--- config.mk ---
export PLATFORM = ihp-sg13g2
export DESIGN_NAME = lfsr_spike_selector
export DESIGN_NICKNAME = d
export VERILOG_FILES = /design/src/rtl/lfsr_spike_selector_pkg.sv /design/src/rtl/lfsr_xnor.sv /design/src/rtl/lfsr_spike_selector.sv
export SDC_FILE = /design/constraint.sdc
export NUM_CORES = 1
export LEC_CHECK = 0
export ABC_AREA = 1
export ABC_CLOCK_PERIOD_IN_PS = 1800
export CAP_MARGIN = 5
export CORE_MARGIN = 22
export CORE_UTILIZATION = 25
export DETAILED_ROUTE_END_ITERATION = 8
export DONT_BUFFER_PORTS = 1
export PLACE_DENSITY = 0.38
export REMOVE_ABC_BUFFERS = 1
export SYNTH_ARGS = -nofsm -noshare
export SYNTH_HDL_FRONTEND = slang
export SYNTH_HIERARCHICAL = 1
export SYNTH_SLANG_ARGS = --single-unit
--- constraint.sdc ---
create_clock -name clk -period 1.8 [get_ports clk]
set_input_delay 0.36 -clock clk [delete_from_list [all_inputs] [get_ports clk]]
set_output_delay 0.36 -clock clk [all_outputs]
set_load 0.01 [all_outputs]
--- src/rtl/lfsr_spike_selector_pkg.sv ---
// Shared types and helpers for the LFSR spike selector and its LFSR sub-block.
package spike_sel_pkg;

  typedef enum logic [1:0] {IDLE, DRAW, SCAN, DONE} state_t;

  // Maximal-length XNOR tap masks (bit positions are zero-based).
  function automatic logic [15:0] lfsr_taps(input int width);
    case (width)
      3:       return 16'h0006;
      4:       return 16'h000C;
      5:       return 16'h0014;
      6:       return 16'h0030;
      7:       return 16'h0060;
      8:       return 16'h00B8;
      9:       return 16'h0110;
      10:      return 16'h0240;
      11:      return 16'h0500;
      12:      return 16'h0829;
      13:      return 16'h100D;
      14:      return 16'h2015;
      15:      return 16'h6000;
      16:      return 16'hD008;
      default: return 16'h0000;
    endcase
  endfunction

  function automatic int idx_w(input int n);
    return (n > 1) ? $clog2(n) : 1;
  endfunction

endpackage

--- src/rtl/lfsr_xnor.sv ---
// Fibonacci XNOR LFSR: shift left, feedback into bit 0. All-ones is the lock-up
// state, so a load of all-ones falls back to SEED.
module lfsr_xnor
  import spike_sel_pkg::*;
#(
  parameter int WIDTH = 7,
  parameter logic [WIDTH-1:0] SEED = WIDTH'(53)
) (
  input  logic             clk,
  input  logic             reset,
  input  logic             step,
  input  logic             load,
  input  logic [WIDTH-1:0] load_val,
  output logic [WIDTH-1:0] value
);

  localparam logic [15:0] TAPS = lfsr_taps(WIDTH);

  logic fb;
  assign fb = ~(^(value & TAPS[WIDTH-1:0]));

  always_ff @(posedge clk) begin
    if (reset)
      value <= SEED;
    else if (load)
      value <= (&load_val) ? SEED : load_val;
    else if (step)
      value <= {value[WIDTH-2:0], fb};
  end

endmodule

--- src/rtl/lfsr_spike_selector.sv ---
// Picks one active neuron per request: random in-range start index drawn from an
// LFSR by rejection, then round-robin scan. Optional seed port: SPIKE_SELECTOR_SEED_LOAD_EN.
module lfsr_spike_selector
  import spike_sel_pkg::*;
#(
  parameter int NUM_NEURONS = 100,
  parameter int LFSR_WIDTH  = 7,
  parameter logic [LFSR_WIDTH-1:0] SEED = LFSR_WIDTH'(53)
) (
  input  logic                              clk,
  input  logic                              reset,
  input  logic                              start,
  input  logic [NUM_NEURONS-1:0]            spikes,
`ifdef SPIKE_SELECTOR_SEED_LOAD_EN
  input  logic                              seed_load,
  input  logic [LFSR_WIDTH-1:0]             seed_in,
`endif
  output logic                              busy,
  output logic                              done,
  output logic                              found,
  output logic [idx_w(NUM_NEURONS)-1:0]     index
);

  localparam int IDX_W = idx_w(NUM_NEURONS);
  localparam logic [IDX_W-1:0] LAST = IDX_W'(NUM_NEURONS - 1);

  if (LFSR_WIDTH < 3 || LFSR_WIDTH > 16) begin : g_bad_width
    $error("lfsr_spike_selector: LFSR_WIDTH must be 3..16");
  end
  if (NUM_NEURONS > (2 ** LFSR_WIDTH) - 1) begin : g_bad_n
    $error("lfsr_spike_selector: NUM_NEURONS exceeds LFSR range");
  end
  if (&SEED) begin : g_bad_seed
    $error("lfsr_spike_selector: SEED must not be all-ones");
  end

  state_t                 state;
  logic [NUM_NEURONS-1:0] spike_reg;
  logic [IDX_W-1:0]       ptr;
  logic [LFSR_WIDTH-1:0]  lfsr_val;
  logic                   lfsr_load;
  logic [LFSR_WIDTH-1:0]  lfsr_load_val;
  logic                   hold_idle;

`ifdef SPIKE_SELECTOR_SEED_LOAD_EN
  assign lfsr_load     = (state == IDLE) && seed_load;
  assign lfsr_load_val = seed_in;
  assign hold_idle     = seed_load;
`else
  assign lfsr_load     = 1'b0;
  assign lfsr_load_val = '0;
  assign hold_idle     = 1'b0;
`endif

  lfsr_xnor #(.WIDTH(LFSR_WIDTH), .SEED(SEED)) u_lfsr (
    .clk      (clk),
    .reset    (reset),
    .step     (state == DRAW),
    .load     (lfsr_load),
    .load_val (lfsr_load_val),
    .value    (lfsr_val)
  );

  // done/found/index are set on the transition into DONE, so done is high
  // exactly while the FSM sits in DONE and a start in that cycle is ignored.
  always_ff @(posedge clk) begin
    if (reset) begin
      state     <= IDLE;
      spike_reg <= '0;
      ptr       <= '0;
      busy      <= 1'b0;
      done      <= 1'b0;
      found     <= 1'b0;
      index     <= '0;
    end else begin
      done <= 1'b0;
      case (state)
        IDLE: begin
          if (!hold_idle && start) begin
            spike_reg <= spikes;
            busy      <= 1'b1;
            if (spikes == '0) begin
              state <= DONE;
              found <= 1'b0;
              index <= '0;
              done  <= 1'b1;
            end else begin
              state <= DRAW;
            end
          end
        end
        DRAW: begin
          if (32'(lfsr_val) < NUM_NEURONS) begin
            ptr   <= IDX_W'(lfsr_val);
            state <= SCAN;
          end
        end
        SCAN: begin
          if (spike_reg[ptr]) begin
            index <= ptr;
            found <= 1'b1;
            done  <= 1'b1;
            state <= DONE;
          end else begin
            ptr <= (ptr == LAST) ? '0 : ptr + 1'b1;
          end
        end
        DONE: begin
          busy  <= 1'b0;
          state <= IDLE;
        end
        default: state <= IDLE;
      endcase
    end
  end

endmodule
==> metrics.md, run 1 <==
| Metric | Value |
|---|---|
| DR iter-0 viols | 179 |
| Number of global-route vias before repair | 6569 |
| Largest register FFs | 100 |
| Core Area | 49900 µm² |
| CTS root buffer | buf_8 |
| Row count | 59 |
| Worst hold stages | 1 |
| Worst r2r src | ptr[0] |
| Port Buffers | 0 |
| Skew final | 0.0152 ns |
| Synthesized area | 12500 µm² |
| Clock Pin Slew Worst Setup and Hold Paths | 0.02 ns |
| Max Fclk | 609 MHz |
| CP Capture Type | register |
| Flops & latches, synth | 126 |
| GRT Util Overall | 5.82% |
| Max_cap viols | 0 |
| CP Launch Type | register |
| Post-route cell area | 15500 µm² |
| HP Start | reset |
| Power Dens Cells | 781 nW/µm² |
| Ys Warns | 4 |
| DP HPWL | 25.4 mm |
| Syn Area/Cell | 14.3 µm² |
| Hold/Removal Path Class | input port to register |
| Syn-to-layout area delta | 23.6% |
| Chip Height | 268 µm |
| Net Switching | 3.33 mW |
| Commonest non-fill, non-tap cell in the layout | a21oi_1 |
| Crit path time final | 1.64 ns |
| Worst path cell trace | nand2_2 -> buf_4 -> inv_8 -> buf_1 -> a22oi_1 -> a21oi_1 -> nor2_1 -> nand2_2 -> nand2_1 -> nand3_1 -> buf_4 -> buf_1 -> nand3_1 -> nand2_2 -> inv_2 -> nand2_1 -> a21oi_1 |
| Seq/Total Area, Yosys | 49.2% |
| Fin. max-slew vios | 0 |
| DR vias | 6039 |
| Number of hold violations in the final report | 0 |
| Most used cell, CP | nand2_2 |
| Final period utilization | 91.2% |
| Routed len/inst | 27.8 µm |
| Inst Count DP | 1068 |
| First-pass detailed-route iteration total | 4 |
| Setup-failing EPs final | 0 |
| Slowest cell on the critical path | dfrbpq_2 |
| Switching share of power | 27.5% |
| Core Util, Final | 31.1% |
| Worst-path maximum fanout | 8 |
| Non-Filler Instances | 1122 |
| Critical Path Start | ptr[0] |
| Post-CTS Hold Buffers | 0 |
| First-pass GRT wire length | 46.7 mm |
| Worst skew pair latency | 0.38 ns |
| Seq pwr share | 42.9% |
| Syn Inst Count | 875 |
| Clk network pwr share | 30.6% |
| Die width | 268 µm |
| Io pins | 113 |
| Max-fanout violation count | 1 |
| CP Class | register to register |
| Most frequent cells in the layout | 144 x a21oi_1, 126 x tiehi, 124 x dfrbpq_1 |
| Max Buffers Root-to-Sink | 3 |
| Vias per std cell | 5.38 |
| Worst path required time | 2.04 ns |
| Post-route ant nets | 0 |
| Worst vdd ir | 20.6 mV |
| Static Leak | 2200 nW |
| WP data arrival | 1.88 ns |
| Die area | 71800 µm² |
| Fin nets | 1225 |
| Slew of the pin with the lowest slew margin | 0.293 ns |
| Status | finished with violations |
| Share of layout cells above drive strength 1 | 9.54% |
| Initial antenna violation count | 0 |
| CTS H-tree depth | 5 |
| Starting Density | 25.1% |
| Largest net degree at the start of global routing | 19 |
| Reg2reg path depth | 17 |
| Internal power | 8.76 mW |
| Routability Congestion | 0.524 |
| CTS tree | built |
| Drt drc | 0 |
| Clock sinks | 126 |
| Post-Route WL | 31.2 mm |
| Power share of the combinational group | 26.5% |
| Worst path max stage delay | 0.21 ns |
| Num CTS Buffers | 49 |
| Grt ovf | 0 |
| Distinct cells, synth | 29 |
| Rel. slew slack | 88.3% |
| # Taps | 0 |
| Post-Place Cell Area | 13900 µm² |
| Antenna Cells | 0 |
| Failing checks | max-fanout violations |
[worst max-delay path, delay by kind of cell (launching register included)]
family	cells	cell delay [ns]
and+or+nand+nor	8	0.62
buffers and inverters	6	0.46
AOI/OAI and AO/OA	3	0.23
DFF	1	0.21
[per-layer routing]
layer,vias to the layer above,track usage (%),wire length [µm]
Metal5,-,0,0
Metal4,0,0,158
Metal3,33,10.3,15200
Metal2,2656,13.3,15900
Metal1,3350,-,-
[stage by stage]
stage	hold WS, ns	setup TNS (ns)	worst slack (ns)	total power [mW]
6_report	0.0518	0	0.159	12.1
5_1_grt	0.0350	-0.00533	-0.00533	12.9
4_1_cts	0.0416	0	0.0374	12.2
3_5_place_dp	0.281	-1.53	-0.177	8.44
3_3_place_gp	0.276	-1.51	-0.167	8.46
2_1_floorplan	0.267	-203.82	-1.85	6.65
[power groups by stage]
stage	sequential [mW]	combinational, mW	clock (mW)
CTS	5.21	3.21	3.77
detailed placement	5.23	3.20	0
finish	5.19	3.20	3.71
global route	5.27	3.66	3.93
floorplan	4.93	1.72	0
global placement	5.23	3.22	0
[kinds of logic (layout without fill, tap and decap cells)]
kind of cell | after synthesis | in the layout | share of synthesized area [%]
buffers and inverters | 184 | 293 | 11.2
xor gates and xnor gates | 4 | 4 | 0.463
DFF | 126 | 126 | 49.2
and+or+nand+nor | 280 | 280 | 18.7
AOI/OAI and AO/OA | 278 | 278 | 20.3
other | 3 | 141 | 0.174
[cell usage after synthesis]
library cell / n / area share [%]
inv_2: 4 / 0.23
nor2_2: 5 / 0.43
nand3b_1: 1 / 0.10
nor2b_2: 2 / 0.20
nand2_2: 9 / 0.78
nor3_1: 13 / 0.94
nand2b_1: 1 / 0.072
nor2_1: 56 / 3.2
nand2_1: 105 / 6.1
buf_16: 2 / 0.72
nand4_1: 5 / 0.43
buf_4: 4 / 0.46
buf_1: 37 / 2.1
nor2b_1: 10 / 0.72
inv_1: 122 / 5.3
nand3_1: 45 / 3.3
nor4_1: 26 / 2.3
and2_1: 1 / 0.072
inv_8: 3 / 0.43
o21ai_1: 122 / 8.8
a21oi_1: 145 / 10
a22oi_1: 11 / 0.95
buf_2: 3 / 0.22
dfrbpq_1: 126 / 49
buf_8: 9 / 1.7
and3_1: 1 / 0.10
tielo: 1 / 0.058
xnor2_1: 4 / 0.46
tiehi: 2 / 0.12
[area by class of cell]
cell class / count / area (µm²)
multi-input combinational: 562 / 4960
clock inverter: 2 / 10.9
clock buffer: 49 / 1500
tie: 141 / 1020
timing repair buffer: 113 / 1070
inverter: 129 / 749
fill: 3444 / 34400
sequential: 126 / 6180
[path summary, 6_finish.rpt]
path	slack [ns]	end
max reg2reg	0.16	index[5]
min reg2reg	0.28	spike_reg[95]
max	0.16	index[5]
min	0.05	index[5]
[what timing repair did]
| action | 4_1_cts | 5_1_grt |
|---|---|---|
| endpoints found under the setup margin | 0 | 16 |
| gates resized for setup | 0 | 9 |
| endpoints found under the hold margin | 0 | 0 |
| setup buffers | 0 | 3 |
No activity file was read; power rests on OpenSTA's default activity.
==> run 2, diff against run 1 <==
--- a/config.mk
+++ b/config.mk
@@ -5,7 +5,6 @@
 export SDC_FILE = /design/constraint.sdc
 export NUM_CORES = 1
 export LEC_CHECK = 0
-export ABC_AREA = 1
 export ABC_CLOCK_PERIOD_IN_PS = 1800
 export CAP_MARGIN = 5
 export CORE_MARGIN = 22
==> run 2 against run 1 <==
Compared with the run above:
- the flow still finishes with violations (max-fanout violations)
- via count shrank 9.6%
- synthesized area shrank 0.93%
- critical endpoint is now index[0]
- count of clock-buffer cells in the layout is the same
- die area shrank 0.77%
- largest power group unchanged
- non-clock buffer count shrank 28
- wire length shrank 2.2%
==> metrics.md, run 2 <==
| Metric | Value |
|---|---|
| Status | finished with violations |
| Failing checks | max-fanout violations |
| Setup-failing EPs final | 0 (unchanged) |
| Fin nets | 1050 (-14%) |
| Core Area | 48800 µm² (-2.1%) |
| Post-synthesis mux area share | 9.58% (+9.6 points) |
| Worst path max stage delay | 0.21 ns (about the same) |
| Syn-to-layout area delta | 22.2% |
| DR iter-0 viols | 195 (+8.9%) |
| Max_cap viols | 0 (unchanged) |
| CP Capture Type | register |
| Worst-path maximum fanout | 8 (unchanged) |
| CTS root buffer | buf_8 |
| Max Fclk | 602 MHz (-1.3%) |
| Chip Height | 267 µm (-0.39%) |
| Xor-xnor portion of the synthesized cell area | 0.234% (-0.23 points) |
| Slowest cell on the critical path | dfrbpq_2 |
| Fin. max-slew vios | 0 (unchanged) |
| CTS tree | built |
| CP Class | register to register |
| Post-CTS Hold Buffers | 0 (unchanged) |
| Worst path required time | 2.04 ns (about the same) |
| Largest register FFs | 100 (unchanged) |
| Final period utilization | 92.3% (+1.2 points) |
| Most frequent cell after synthesis | nand2_1 |
| Skew final | 0.00414 ns (-0.0110 ns) |
| Net Switching | 1.61 mW (-52%) |
| Setup Slack @ Placement | -0.240 ns (-0.0627 ns) |
| # Taps | 0 (unchanged) |
| Io pins | 113 (unchanged) |
| Grt ovf | 0 (unchanged) |
| Synth top area cells | dfrbpq_1 50%, nand2_1 13%, a21oi_1 8.8% |
| Static Leak | 2170 nW (-1.6%) |
| Core Util, Final | 31.1% (about the same) |
| Ys Warns | 4 (unchanged) |
| Port Buffers | 0 (unchanged) |
| Post-Route WL | 30.5 mm (-2.2%) |
| CTS H-tree depth | 5 (unchanged) |
| Post-Place Cell Area | 13600 µm² (-2.3%) |
| Slew of the pin with the lowest slew margin | 0.330 ns (+0.0371 ns) |
| Clock Pin Slew Worst Setup and Hold Paths | 0.02 ns (about the same) |
| CP Launch Type | register |
| RSZ-0062 raised after global routing | false |
| Drt drc | 0 (unchanged) |
| Routability Congestion | 0.526 (+0.34%) |
| Internal power | 7.12 mW (-19%) |
| Seq/Total Area, Yosys | 49.7% (+0.46 points) |
| Number of hold violations in the final report | 0 (unchanged) |
| Hold/Removal Path Class | input port to register |
| Post-synthesis compound-gate area fraction | 11.1% (-9.1 points) |
| Leading area contributor after synthesis | dfrbpq_1 |
| Worst path cell trace | buf_8 -> mux4_1 -> mux2_1 -> o21ai_1 -> nor4_2 -> or4_1 -> nand3_1 -> buf_2 -> or2_1 -> a21oi_1 |
| Post-route cell area | 15200 µm² (-2.0%) |
| Crit path time final | 1.66 ns (+0.0208 ns) |
| Clock sinks | 126 (unchanged) |
| Main combinational cell family by area after synthesis | simple AND/OR/NAND/NOR gates |
| DP HPWL | 24.1 mm (-5.4%) |
| Die area | 71300 µm² (-0.77%) |
| Synthesized area | 12400 µm² (-0.93%) |
| DR vias | 5462 (-9.6%) |
| Worst vdd ir | 3.68 mV (-82%) |
| Power share of the combinational group | 10.1% (-16 points) |
| Num CTS Buffers | 49 (unchanged) |
| Largest net degree at the start of global routing | 126 (+107) |
| Die width | 267 µm (-0.39%) |
| Number of global-route vias before repair | 6020 (-8.4%) |
| Share of layout cells above drive strength 1 | 10.2% (+0.71 points) |
| Max-fanout violation count | 1 (unchanged) |
| Post-synthesis simple-gate area fraction | 22.7% (+4.0 points) |
| Distinct cells, synth | 39 (+34%) |
| Seq pwr share | 47.4% (+4.5 points) |
| First-pass GRT wire length | 45.1 mm (-3.4%) |
| Most frequent cells in the layout | 215 x nand2_1, 126 x tiehi, 123 x dfrbpq_1 |
| Flops & latches, synth | 126 (unchanged) |
| Max Buffers Root-to-Sink | 3 (unchanged) |
| Power Dens Cells | 575 nW/µm² (-26%) |
| Inst Count DP | 895 (-16%) |
| Non-Filler Instances | 947 (-16%) |
| Initial antenna violation count | 0 (unchanged) |
| GRT Util Overall | 5.71% (-0.11 points) |
| Syn Area/Cell | 17.1 µm² (+20%) |
| Switching share of power | 18.5% (-9.1 points) |
| Post-route ant nets | 0 (unchanged) |
| Predominant post-synthesis flop cell | dfrbpq_1 |
| Antenna Cells | 0 (unchanged) |
| WP data arrival | 1.90 ns (+0.02 ns) |
| Routed len/inst | 32.2 µm (+16%) |
| Commonest non-fill, non-tap cell in the layout | nand2_1 |
| Row count | 58 (-1.7%) |
| Clk network pwr share | 42.5% (+12 points) |
| R2R setup slack | 0.14 ns (-0.02 ns) |
| Starting Density | 25.4% (+0.31 points) |
| Vias per std cell | 5.77 (+7.2%) |
| Worst skew pair latency | 0.37 ns (about the same) |
| Pwr Total | 8.73 mW (-28%) |
| Area share of the largest cell type after synthesis | 49.7% (+0.46 points) |
| First-pass detailed-route iteration total | 4 (unchanged) |
| Setup ws final | 0.138 ns (-0.0208 ns) |
| Commonest cells in the netlist | 215 x nand2_1, 126 x dfrbpq_1, 121 x a21oi_1 |
| Syn Inst Count | 725 (-17%) |
| Rel. slew slack | 86.8% (-1.5 points) |
## run 2: cell type report
class	count	area, µm²
sequential	126	6180
fill	3284	33600
timing repair buffer	85	911
clock buffer	49	1500
multi-input combinational	528	5450
inverter	11	65.3
tie	146	1060
clock inverter	2	10.9
## run 2: cell families after synthesis
family,count (synthesis)
xor+xnor,2
simple gates,341
mux,38
buf+inv,68
compound gates,147
flops,126
other cells,3
## run 2: worst paths after layout
check / startpoint / end / cells after the start
worst max-delay path: ptr[0] / index[0] / 10
worst min-delay path: reset / spike_reg[66] / 1
worst max register to register: ptr[0] / index[0] / 10
worst min register to register: spike_reg[4] / spike_reg[4] / 2
## run 2: per-stage QoR
step	TNS [ns]	hold WS, ns
finish	0	0.0736
global route	0	0.0535
CTS	0	0.0614
detailed placement	-2.25	0.292
global placement	-2.29	0.289
floorplan	-38.76	0.271
## run 2: repair_timing
item	CTS	global route
endpoints found under the setup margin	0	14
resized for setup	0	13
setup buffers	0	1
## run 2: per-layer routing
metal / up-vias / routed length, µm / global-route usage (%) / share of wire, %
Metal2: 2455 / 15700 / 13.3 / 51
Metal4: 0 / 263 / 0 / 0.86
Metal5: - / 0 / 0 / 0
Metal3: 51 / 14600 / 9.87 / 48
Metal1: 2956 / - / - / -
## run 2: power by group through the flow
stage	Sequential, mW	Clock, mW	Combinational (mW)
after global placement	4.17	0	0.884
final	4.14	3.71	0.883
after CTS	4.14	3.78	0.883
after global routing	4.16	3.92	0.988
after detailed placement	4.17	0	0.880
after floorplan	4.17	0	0.555
## run 2: worst max-delay path, delay by kind of cell (launching register included)
kind	cells	cell delay, ns
simple gates	4	0.63
flops	1	0.21
buf+inv	2	0.25
mux	2	0.30
compound gates	2	0.14
